$ cat config.mk
export PLATFORM = asap7
export DESIGN_NAME = keypad_scan
export DESIGN_NICKNAME = d
export VERILOG_FILES = /design/src/rtl/keypad_pkg.sv /design/src/rtl/keypad_debounce.sv /design/src/rtl/keypad_scan.sv
export SDC_FILE = /design/constraint.sdc
export NUM_CORES = 1
export LEC_CHECK = 0
export BUFFER_PORTS_ARGS = -buffer_cell BUFx2_ASAP7_75t_R
export CAP_MARGIN = 20
export CORE_AREA = 1 1 13.2 13.4
export CORNER = TC
export CTS_CLUSTER_DIAMETER = 20
export CTS_CLUSTER_SIZE = 8
export DETAILED_ROUTE_END_ITERATION = 6
export DIE_AREA = 0 0 14.2 14.4
export GPL_ROUTABILITY_DRIVEN = 0
export PLACE_DENSITY = 0.67
export SETUP_SLACK_MARGIN = 30.0
export SYNTH_ARGS = -nofsm -noshare
export SYNTH_HDL_FRONTEND = slang
export SYNTH_SLANG_ARGS = --single-unit
export TNS_END_PERCENT = 30
$ cat constraint.sdc
# times in ps, capacitances in fF
create_clock -name clk_100MHz -period 1320 [get_ports clk_100MHz]
set_input_delay 198 -clock clk_100MHz [delete_from_list [all_inputs] [get_ports clk_100MHz]]
set_output_delay 198 -clock clk_100MHz [all_outputs]
set_load 2 [all_outputs]
$ cat src/rtl/keypad_pkg.sv
// Shared types and helpers for the 4x4 keypad scanner and its debounce/event logic.
package keypad_pkg;
  localparam int unsigned ROWS    = 4;
  localparam int unsigned COLS    = 4;
  localparam int unsigned CODE_W  = 4;
  localparam int unsigned FRAME_W = ROWS * COLS;

  typedef enum logic [1:0] {IDLE, PRESSED, WAIT_REL} kp_state_e;
  typedef enum logic [1:0] {NONE, SINGLE, MULTI} kp_class_e;

  function automatic kp_class_e classify(input logic [FRAME_W-1:0] f);
    logic [4:0] n;
    n = '0;
    for (int i = 0; i < FRAME_W; i++) n = n + 5'(f[i]);
    if (n == 5'd0)      return NONE;
    else if (n == 5'd1) return SINGLE;
    else                return MULTI;
  endfunction

  // Index of the highest set bit; only meaningful for SINGLE frames.
  function automatic logic [CODE_W-1:0] key_index(input logic [FRAME_W-1:0] f);
    logic [CODE_W-1:0] k;
    k = '0;
    for (int i = 0; i < FRAME_W; i++) if (f[i]) k = CODE_W'(i);
    return k;
  endfunction
endpackage

$ cat src/rtl/keypad_debounce.sv
// Frame-level debounce: counts identical consecutive frames and runs the press/release FSM.
module keypad_debounce
  import keypad_pkg::*;
#(
  parameter int unsigned DEBOUNCE_FRAMES = 5
) (
  input  logic               clk_100MHz,
  input  logic               rst,
  input  logic [FRAME_W-1:0] frame_i,
  input  logic               frame_done_i,
  output logic               key_valid_o,
  output logic [CODE_W-1:0]  key_code_o,
  output logic               key_held_o
);
  localparam logic [3:0] DB = 4'(DEBOUNCE_FRAMES);

  kp_state_e          state_q, state_d;
  logic [FRAME_W-1:0] prev_q, prev_d;
  logic [3:0]         cnt_q, cnt_d;
  logic [CODE_W-1:0]  code_q, code_d;
  logic               valid_q, valid_d;
  logic               stable;
  kp_class_e          cls;
  logic [CODE_W-1:0]  k;

  always_comb begin
    prev_d  = prev_q;
    cnt_d   = cnt_q;
    state_d = state_q;
    code_d  = code_q;
    valid_d = 1'b0;
    stable  = 1'b0;
    cls     = classify(frame_i);
    k       = key_index(frame_i);
    if (frame_done_i) begin
      prev_d = frame_i;
      if (frame_i != prev_q)  cnt_d = 4'd1;
      else if (cnt_q < DB)    cnt_d = cnt_q + 4'd1;
      // Acceptance uses the count including this frame, so the event lands one edge later.
      stable = (cnt_d == DB);
      case (state_q)
        IDLE: if (stable && cls == SINGLE) begin
          code_d  = k;
          valid_d = 1'b1;
          state_d = PRESSED;
        end
        PRESSED: if (stable) begin
          if (cls == NONE)                          state_d = IDLE;
          else if (cls == MULTI || k != code_q)     state_d = WAIT_REL;
        end
        WAIT_REL: if (stable && cls == NONE)        state_d = IDLE;
        default:                                    state_d = IDLE;
      endcase
    end
  end

  always_ff @(posedge clk_100MHz) begin
    if (rst) begin
      state_q <= IDLE;
      prev_q  <= '0;
      cnt_q   <= '0;
      code_q  <= '0;
      valid_q <= 1'b0;
    end else begin
      state_q <= state_d;
      prev_q  <= prev_d;
      cnt_q   <= cnt_d;
      code_q  <= code_d;
      valid_q <= valid_d;
    end
  end

  assign key_valid_o = valid_q;
  assign key_code_o  = code_q;
  assign key_held_o  = (state_q != IDLE);
endmodule

$ cat src/rtl/keypad_scan.sv
// 4x4 active-low keypad scanner: row drive, column sync, frame assembly, debounced key events.
module keypad_scan
  import keypad_pkg::*;
#(
  parameter int unsigned SCAN_DIV        = 100000,
  parameter int unsigned DEBOUNCE_FRAMES = 5
) (
  input  logic              clk_100MHz,
  input  logic              rst,
  input  logic [COLS-1:0]   key_col,
  output logic [ROWS-1:0]   key_row,
  output logic              key_valid,
  output logic [CODE_W-1:0] key_code,
  output logic              key_held
);
  localparam int unsigned SLOT_W = $clog2(SCAN_DIV);

  logic [COLS-1:0]    sync1_q, sync2_q;
  logic [SLOT_W-1:0]  slot_q, slot_d;
  logic [1:0]         row_q, row_d;
  logic [FRAME_W-1:0] frame_q, frame_d;
  logic               slot_end, frame_done;

  assign slot_end   = (slot_q == SLOT_W'(SCAN_DIV - 1));
  assign frame_done = slot_end && (row_q == 2'd3);

  // Columns are sampled on the last slot cycle only, giving the rows time to settle.
  always_comb begin
    slot_d  = slot_end ? '0 : slot_q + 1'b1;
    row_d   = slot_end ? row_q + 2'd1 : row_q;
    frame_d = frame_q;
    if (slot_end) frame_d[{row_q, 2'b00} +: COLS] = ~sync2_q;
  end

  always_ff @(posedge clk_100MHz) begin
    if (rst) begin
      sync1_q <= '1;
      sync2_q <= '1;
      slot_q  <= '0;
      row_q   <= '0;
      frame_q <= '0;
    end else begin
      sync1_q <= key_col;
      sync2_q <= sync1_q;
      slot_q  <= slot_d;
      row_q   <= row_d;
      frame_q <= frame_d;
    end
  end

  assign key_row = ~(4'b0001 << row_q);

  keypad_debounce #(.DEBOUNCE_FRAMES(DEBOUNCE_FRAMES)) u_debounce (
    .clk_100MHz   (clk_100MHz),
    .rst          (rst),
    .frame_i      (frame_d),
    .frame_done_i (frame_done),
    .key_valid_o  (key_valid),
    .key_code_o   (key_code),
    .key_held_o   (key_held)
  );
endmodule

==> results_dict.tcl, run 1 <==
set metrics [dict create \
    status "complete, no violations" \
    syn_nets 550 \
    die_y_um 14.4 \
    synth_comb_area_leader "simple AND/OR/NAND/NOR gates" \
    start_util_pct 44.6 \
    cts.repair.resized 0 \
    clkPwrFrac_pct 47.0 \
    netlist_area_um2 65.8 \
    worst_setup_path_end_kind "flip-flop" \
    cp.required_ps 1374 \
    rsz0062_at_grt "false" \
    fin_tns_setup_ps 0 \
    fin_skew_ps 4.69 \
    cap_violations 0 \
    dp_hpwl_um 939 \
    ys_warn_count 1 \
    hp-class "reg2reg" \
    grt_max_degree 25 \
    routed_wl_um 1260 \
    clk_latency_ps 65 \
    synth_area_leaders "DFFHQNx1, NAND2x1, INVx1" \
    critPathLaunchType "flip-flop" \
    fp.dieW_um 14.2 \
    dpl_worst_slack_ps 293 \
    io_buffers 15 \
    syn_avg_cell_area_um2 0.123 \
    hold_buffers 0 \
    ys.flop_type "DFFHQNx1" \
    critical_path_class "reg2reg" \
    fin_ws_ps 292 \
    antenna_cells 0 \
    drtPass1Iterations 4 \
    cp_max_fo 17 \
    overflow 0 \
    p_comb_share_pct 2.2 \
    drv_slew 0 \
    ios 16 \
    p_sw_uw 26.2 \
    period_needed_ps 1028 \
    die_area_um2 204 \
    area_growth_pct 5.72 \
    critical_path_arrival_ps 1083 \
    synthDistinctLibCells 44 \
    numCtsBuffers 9 \
    grt_usage_pct 7.74 \
    seqPwrFrac_pct 50.7 \
    netlist_instances 534 \
    yosys.area.top_type "DFFHQNx1" \
    wl_per_cell_um 2.01 \
    max_freq_mhz 972 \
    ant_nets 0 \
    drc 0 \
    worstMarginPinSlew_ps 165 \
    peakVddDrop_v 0.000606 \
    synth_seq_cells 70 \
    ctsHtreeMaxLevel 3 \
    root_buffer "BUFx4" \
    cts_tree "done" \
    internal_power_uw 99.6 \
    mostFrequentLayoutCells "DFFHQNx1, INVx1, NAND2x1" \
    drt_iter0_markers 97 \
    cellPowerDensity_nw_per_um2 1810 \
    swShare_pct 20.8 \
    leakage_uw 0.0712 \
    rows 45 \
    final-hold-violation-count 0 \
    placed_cells 610 \
    final_common_cell "DFFHQNx1" \
    vias 4571 \
    slew_headroom_pct 48.4 \
    clk_path_buf_depth 2 \
    synthAdderAreaFrac_pct 3.30 \
    hold_ws_ps 45.7 \
    synth_compound_area_share_pct 19.1 \
    fin_crit_sh_pct 77.9 \
    clock-sinks 70 \
    seq_area_frac_synth_pct 31.0 \
    post-cts-setup-buffer-count 0 \
    total_power_uw 126 \
    vias_per_cell 7.30 \
    coreArea_um2 148 \
    instances_no_fill 626 \
    nNetsFinal 547 \
    grt_pass1_vias 4164 \
    drive_gt1_share_pct 30.4 \
    synth-simple-area-share_pct 33.2 \
    path_clk_slew_ps 23 \
    async_flop_share_pct 0 \
    yosys.area.top_type_share_pct 31.0 \
    synth_xor_area_share_pct 4.87 \
    grt_pass1_wl_um 2000 \
    setup_viol 0 \
]
-- Yosys cell counts (2+ instances only) --
master	count
AO211x2	3
INVx1	68
FAx1	10
NOR2x1	31
AND2x2	32
NAND2x1	49
AOI21x1	3
BUFx2	22
AOI22x1	2
BUFx6f	3
OA31x2	7
INVx2	2
AO31x2	2
DFFHQNx1	70
BUFx3	4
AND4x1	11
XNOR2x2	15
OR3x1	19
OR5x1	6
AND5x1	12
OR3x2	3
OA21x2	14
OR4x1	15
OAI21x1	14
AND3x1	32
OR4x2	3
AO221x1	3
OA211x2	23
XOR2x2	5
OR5x2	2
AO21x1	22
OR2x2	15
-- layer usage --
metal  track usage, %  wire length (µm)
M2               17.6               485
M3               15.2               618
M4               2.59               125
M5               2.30                28
M6                  0                 0
M7                  0                 0
-- power groups by stage --
stage	Sequential, µW	Combinational (µW)	Clock (µW)
4_1_cts	63.8	2.84	59.8
3_3_place_gp	66.5	2.81	0
6_report	63.8	2.81	59.2
5_1_grt	63.8	2.99	62.1
2_1_floorplan	66.0	2.88	0
3_5_place_dp	66.5	2.83	0
-- final timing paths --
path,start,endpoint,slack (ps),cells after the start
worst max-delay path,slot_q[0],u_debounce.state_q[0],292,22
worst min-delay path,sync1_q[0],sync2_q[0],46,1
worst max register to register,slot_q[0],u_debounce.state_q[0],292,22
worst min register to register,sync1_q[0],sync2_q[0],46,1
-- logic make-up after synthesis --
kind of cell    Yosys count
xor+xnor                 20
buf+inv                 100
simple gates            233
compound gates          100
flops                    70
fa+ha+maj                11
-- flip-flops by register name, indices dropped and copies added (netlist names) --
register	flops
frame_q	16
u_debounce.state_q	2
sync1_q	4
u_debounce.prev_q	16
sync2_q	4
u_debounce.key_code_o	4
slot_q	17
u_debounce.cnt_q	4
row_q	2
u_debounce.key_valid_o	1
-- through the flow --
step	cell area [µm²]	utilization, %
after global placement	67.1	45.5
after CTS	69.6	47.1
final	69.6	47.1
after detailed placement	67.1	45.5
after floorplan	65.8	-
after global routing	69.6	47.1
-- area by class of cell --
class / instances / area (µm²)
fillers: 728 / 78.1
multi-input cells: 364 / 39.8
flip-flops and latches: 70 / 20.4
inverters: 70 / 3.09
clock inverters: 2 / 0.146
well taps: 90 / 2.62
repair buffers: 16 / 1.18
clock buffers: 14 / 2.32
-- worst max-delay path, cell delays in order, from the launching register on --
cell and delay (ps):
DFFHQNx1 72, OR5x1 67, OR4x1 92, OR3x1 55, AO21x1 44, INVx2 20
FAx1 49, INVx1 19, FAx1 34, INVx1 22, FAx1 80, FAx1 102
FAx1 90, INVx1 19, AND4x1 35, INVx1 10, AO21x1 25, OA21x2 25
OR5x1 46, AO21x1 23, AOI221x1 31, AND3x1 31, OA21x2 21
Note: power is estimated with default switching activity, not from simulation.
==> run 2: changes to the inputs <==
clock period = 970 ps   (was 1320 ps; I/O delays follow)
==> results_dict.tcl, run 2 (synthesis results as in run 1) <==
set metrics [dict create \
    status "complete, no violations" \
    numCtsBuffers 9 \
    hp-class "reg2reg" \
    placed_cells 625 \
    cap_violations 0 \
    clock-sinks 70 \
    die_area_um2 204 \
    final_common_cell "DFFHQNx1" \
    drtPass1Iterations 4 \
    mostFrequentLayoutCells "DFFHQNx1, INVx1, NAND2x1" \
    leakage_uw 0.0757 \
    nNetsFinal 577 \
    root_buffer "BUFx4" \
    cts_tree "done" \
    cellPowerDensity_nw_per_um2 2070 \
    hold_buffers 0 \
    grt_pass1_vias 4439 \
    slew_headroom_pct 66.1 \
    clk_path_buf_depth 2 \
    ctsHtreeMaxLevel 3 \
    drt_iter0_markers 122 \
    cp_top_family "adder cells" \
    grt_max_degree 40 \
    critPathLaunchType "flip-flop" \
    cp_num_buf_inv 6 \
    grt_pass1_wl_um 2130 \
    coreArea_um2 148 \
    drive_gt1_share_pct 34.6 \
    ios 16 \
    final-hold-violation-count 0 \
    clk_latency_ps 64 \
    regMostFlops "slot_q" \
    largest_reg_flops 17 \
    drv_slew 0 \
    swShare_pct 23.6 \
    routed_wl_um 1340 \
    rsz0062_at_grt "true" \
    slowest_delay_ps 66 \
    vias 4834 \
    wl_m2_um 519 \
    path_clk_slew_ps 22 \
    max_freq_mhz 1100 \
    seqPwrFrac_pct 58.5 \
    instances_no_fill 654 \
    fin_crit_sh_pct 93.8 \
    ant_nets 0 \
    dp_hpwl_um 999 \
    antenna_cells 0 \
    p_comb_share_pct 3.4 \
    grt_usage_pct 8.22 \
    wl_per_cell_um 2.05 \
    reg_top3 "slot_q: 17 flops, frame_q: 16 flops, u_debounce.prev_q: 16 flops" \
    io_buffers 15 \
    crit_top_cell "FAx1" \
    critical_path_class "reg2reg" \
    overflow 0 \
    p_sw_uw 34.8 \
    fin_skew_ps 4.41 \
    fp.dieW_um 14.2 \
    rows 45 \
    fin_tns_setup_ps 0 \
    die_y_um 14.4 \
    drc 0 \
    worst_setup_path_end_kind "flip-flop" \
    internal_power_uw 113 \
    clkPwrFrac_pct 38.1 \
    wl_m3_um 676 \
    cp_max_fo 7 \
    wl_m4_um 113 \
    start_util_pct 44.6 \
    period_needed_ps 910 \
    area_growth_pct 8.35 \
    worstMarginPinSlew_ps 109 \
    setup_viol 0 \
    peakVddDrop_v 0.000608 \
    cp.required_ps 1032 \
    cp_slowest_cell "FAx1" \
    vias_per_cell 7.39 \
    critical_path_arrival_ps 973 \
]
run 2: cell types whose count changed in the layout (fill, tap and decap cells not counted), moves of 2 or more:
cell / before / now
BUFx3: 1 / 31
AO21x1: 22 / 20
AO21x2: 0 / 2
BUFx24: 2 / 0
INVx3: 2 / 0
INVx5: 0 / 2
run 2: worst reg2reg max path: cells and delay by family (launching register included):
family / cells / stage delay [ps]
xor gates and xnor gates: 1 / 38
adders and majority gates: 6 / 322
DFF: 1 / 56
buffers and inverters: 6 / 114
and+or+nand+nor: 7 / 235
AOI/OAI and AO/OA: 6 / 145
run 2: worst paths after layout:
path                                 to       start  depth (start not counted)  slack (ps)
hold / removal               sync2_q[1]  sync1_q[1]                          1          46
setup reg to reg  u_debounce.state_q[0]   slot_q[0]                         26          60
setup / recovery  u_debounce.state_q[0]   slot_q[0]                         26          60
hold reg to reg              sync2_q[1]  sync1_q[1]                          1          46
run 2: cell type report:
class,count,area [µm²]
tap,90,2.62
fill,756,76.3
inverter,70,3.11
sequential,70,20.4
clock buffer,12,1.31
multi-input combinational,364,39.8
timing repair buffer,46,3.81
clock inverter,2,0.204
run 2: power groups by stage:
stage	clock network [µW]	logic [µW]	registers [µW]
after global routing	59.2	5.27	86.3
final	56.3	4.99	86.3
after floorplan	0	3.90	89.9
after CTS	56.6	4.99	86.3
after detailed placement	0	4.82	90.0
after global placement	0	4.80	89.9
run 2: routing by layer:
layer  vias up  track usage (%)  part of all wire (%)
M3         293             16.7                    50
M4          35             2.53                   8.4
M5           0             2.20                   2.3
M6           0                0                     0
M1        1870                -                     -
M2        2636             18.5                    39
M7           -                0                     0
run 2: what timing repair did:
item	4_1_cts	5_1_grt
gates cloned	0	0
pin swaps	5	12
setup endpoints to repair	6	6
resized for setup	0	2
setup buffers	6	9
run 2: stage by stage:
| step | setup slack [ps] | hold WS (ps) | utilization, % | total power (µW) | cell area [µm²] |
|---|---|---|---|---|---|
| global placement | 22.4 | 45.9 | 46.4 | 94.7 | 68.4 |
| CTS | 34.1 | 46.0 | 47.7 | 148 | 70.5 |
| floorplan | 17.2 | 45.7 | - | 93.8 | 65.8 |
| detailed placement | -0.714 | 46.0 | 46.4 | 94.8 | 68.4 |
| finish | 59.7 | 45.5 | 48.3 | 148 | 71.3 |
| global route | 19.1 | 46.8 | 48.3 | 151 | 71.3 |
==> run 3: changes to the inputs <==
SLEW_MARGIN = 5   (was unset)
clock period = 1060 ps   (was 970 ps; I/O delays follow)
==> results_dict.tcl, run 3 (synthesis results as in run 1) <==
set metrics [dict create \
    instances_no_fill 642 \
    rsz0062_at_grt "false" \
    ant_nets 0 \
    hp-class "reg2reg" \
    vias_per_cell 7.41 \
    max_freq_mhz 1010 \
    rows 45 \
    largest_reg_flops 17 \
    drtPass1Iterations 4 \
    cts_tree "done" \
    drive_gt1_share_pct 33.3 \
    regMostFlops "slot_q" \
    area_growth_pct 8.18 \
    dp_hpwl_um 988 \
    root_buffer "BUFx4" \
    mostFrequentLayoutCells "DFFHQNx1, INVx1, NAND2x1" \
    cap_violations 0 \
    hold_ws_ps 44.3 \
    endpoint "u_debounce.state_q[0]" \
    peakVddDrop_v 0.00106 \
    routed_wl_um 1350 \
    setup_viol 0 \
    slew_headroom_pct 64.3 \
    vias 4759 \
    final_area_um2 71.2 \
    clk_latency_ps 65 \
    ctsHtreeMaxLevel 3 \
    fin_crit_sh_pct 93.7 \
    io_buffers 15 \
    reg_top3 "slot_q: 17 flops, frame_q: 16 flops, u_debounce.prev_q: 16 flops" \
    numCtsBuffers 9 \
    worst_setup_path_end_kind "flip-flop" \
    worstMarginPinSlew_ps 114 \
    wl_per_cell_um 2.10 \
    grt_usage_pct 8.19 \
    fin_skew_ps 4.45 \
    antenna_cells 0 \
    leakage_uw 0.0748 \
    drv_slew 0 \
    drt_iter0_markers 121 \
    critPathLaunchType "flip-flop" \
    coreArea_um2 148 \
    drc 0 \
    reg2reg_depth 25 \
    start_util_pct 44.6 \
    cp-startpoint "slot_q[0]" \
    period_needed_ps 993 \
    path_clk_slew_ps 25 \
    hold_buffers 0 \
    cp_max_fo 7 \
    reg2reg_slack_ps 67 \
    grt_pass1_wl_um 2110 \
    r2r_end "u_debounce.state_q[0]" \
    status "complete, no violations" \
    reg2reg_from "slot_q[0]" \
    cellPowerDensity_nw_per_um2 2260 \
    overflow 0 \
    final-hold-violation-count 0 \
    clk_path_buf_depth 2 \
    cp.required_ps 1114 \
    nNetsFinal 563 \
    grt_pass1_vias 4340 \
    placed_area_um2 67.4 \
    die_area_um2 204 \
    critical_path_class "reg2reg" \
    fillerInstances 752 \
    clock-sinks 70 \
    final_common_cell "DFFHQNx1" \
    die_y_um 14.4 \
    fp.dieW_um 14.2 \
    grt_max_degree 31 \
    placed_cells 613 \
    fin_tns_setup_ps 0 \
    critical_path_arrival_ps 1047 \
    ios 16 \
    fin_util_pct 48.2 \
]
## run 3: stage by stage
stage          total power, µW  worst slack (ps)
2_1_floorplan             85.8               107
3_3_place_gp              86.3              72.5
3_5_place_dp              86.4              41.8
4_1_cts                    161              41.2
5_1_grt                    164              26.6
6_report                   161              66.8
## run 3: cell type report
type | count | area (µm²) | area share [%]
Multi-Input combinational cell | 364 | 39.9 | 56.0
Clock buffer | 13 | 2.30 | 3.24
Clock inverter | 3 | 0.306 | 0.430
Sequential cell | 70 | 20.4 | 28.7
Tap cell | 90 | 2.62 | 3.69
Timing Repair Buffer | 32 | 2.58 | 3.63
Inverter | 70 | 3.09 | 4.34
## run 3: how the worst min path moves through the flow
| stage | end | cells after the start | startpoint | slack (ps) |
|---|---|---|---|---|
| after floorplan | sync2_q[0] | 1 | sync1_q[0] | 46 |
| after global placement | sync2_q[3] | 1 | sync1_q[3] | 46 |
| after detailed placement | sync2_q[1] | 1 | sync1_q[1] | 46 |
| after CTS | sync2_q[2] | 1 | sync1_q[2] | 44 |
| after global routing | sync2_q[1] | 1 | sync1_q[1] | 47 |
| final | sync2_q[2] | 1 | sync1_q[2] | 44 |
## run 3: what timing repair did
item                                    in CTS  in global routing
setup buffers                                0                 13
hold endpoints to repair                     0                  0
resized for setup                            0                  5
endpoints found under the setup margin       0                  6
## run 3: power breakdown
part / internal [µW] / switching (µW) / total (µW)
combinational: 1.63 / 2.15 / 3.84
sequential: 78.2 / 1.16 / 79.4
clock: 45.9 / 31.6 / 77.6
## run 3: critical path, cell delays in order (launching register included)
cell and delay, ps:
DFFHQNx1 68, OR5x1 63, OR3x2 50, OR3x2 50
NOR2x1 14, AO21x2 26, XNOR2x2 40, FAx1 50
INVx1 20, FAx1 48, INVx1 17, FAx1 54
INVx1 19, FAx1 66, FAx1 51, FAx1 79
INVx1 20, AND4x1 35, INVx1 10, AO21x1 24
OA21x2 24, OR5x1 46, AO21x1 23, AOI221x1 29
AND3x1 31, OA21x2 22
## run 3: routing by layer
layer | up-vias | routed length [µm] | global-route usage [%] | part of all wire, %
M7 | - | 0 | 0 | 0
M6 | 0 | 0 | 0 | 0
M3 | 266 | 678 | 16.5 | 50
M4 | 22 | 116 | 1.84 | 8.6
M2 | 2626 | 527 | 19.0 | 39
M5 | 0 | 26 | 2.40 | 1.9
M1 | 1845 | - | - | -
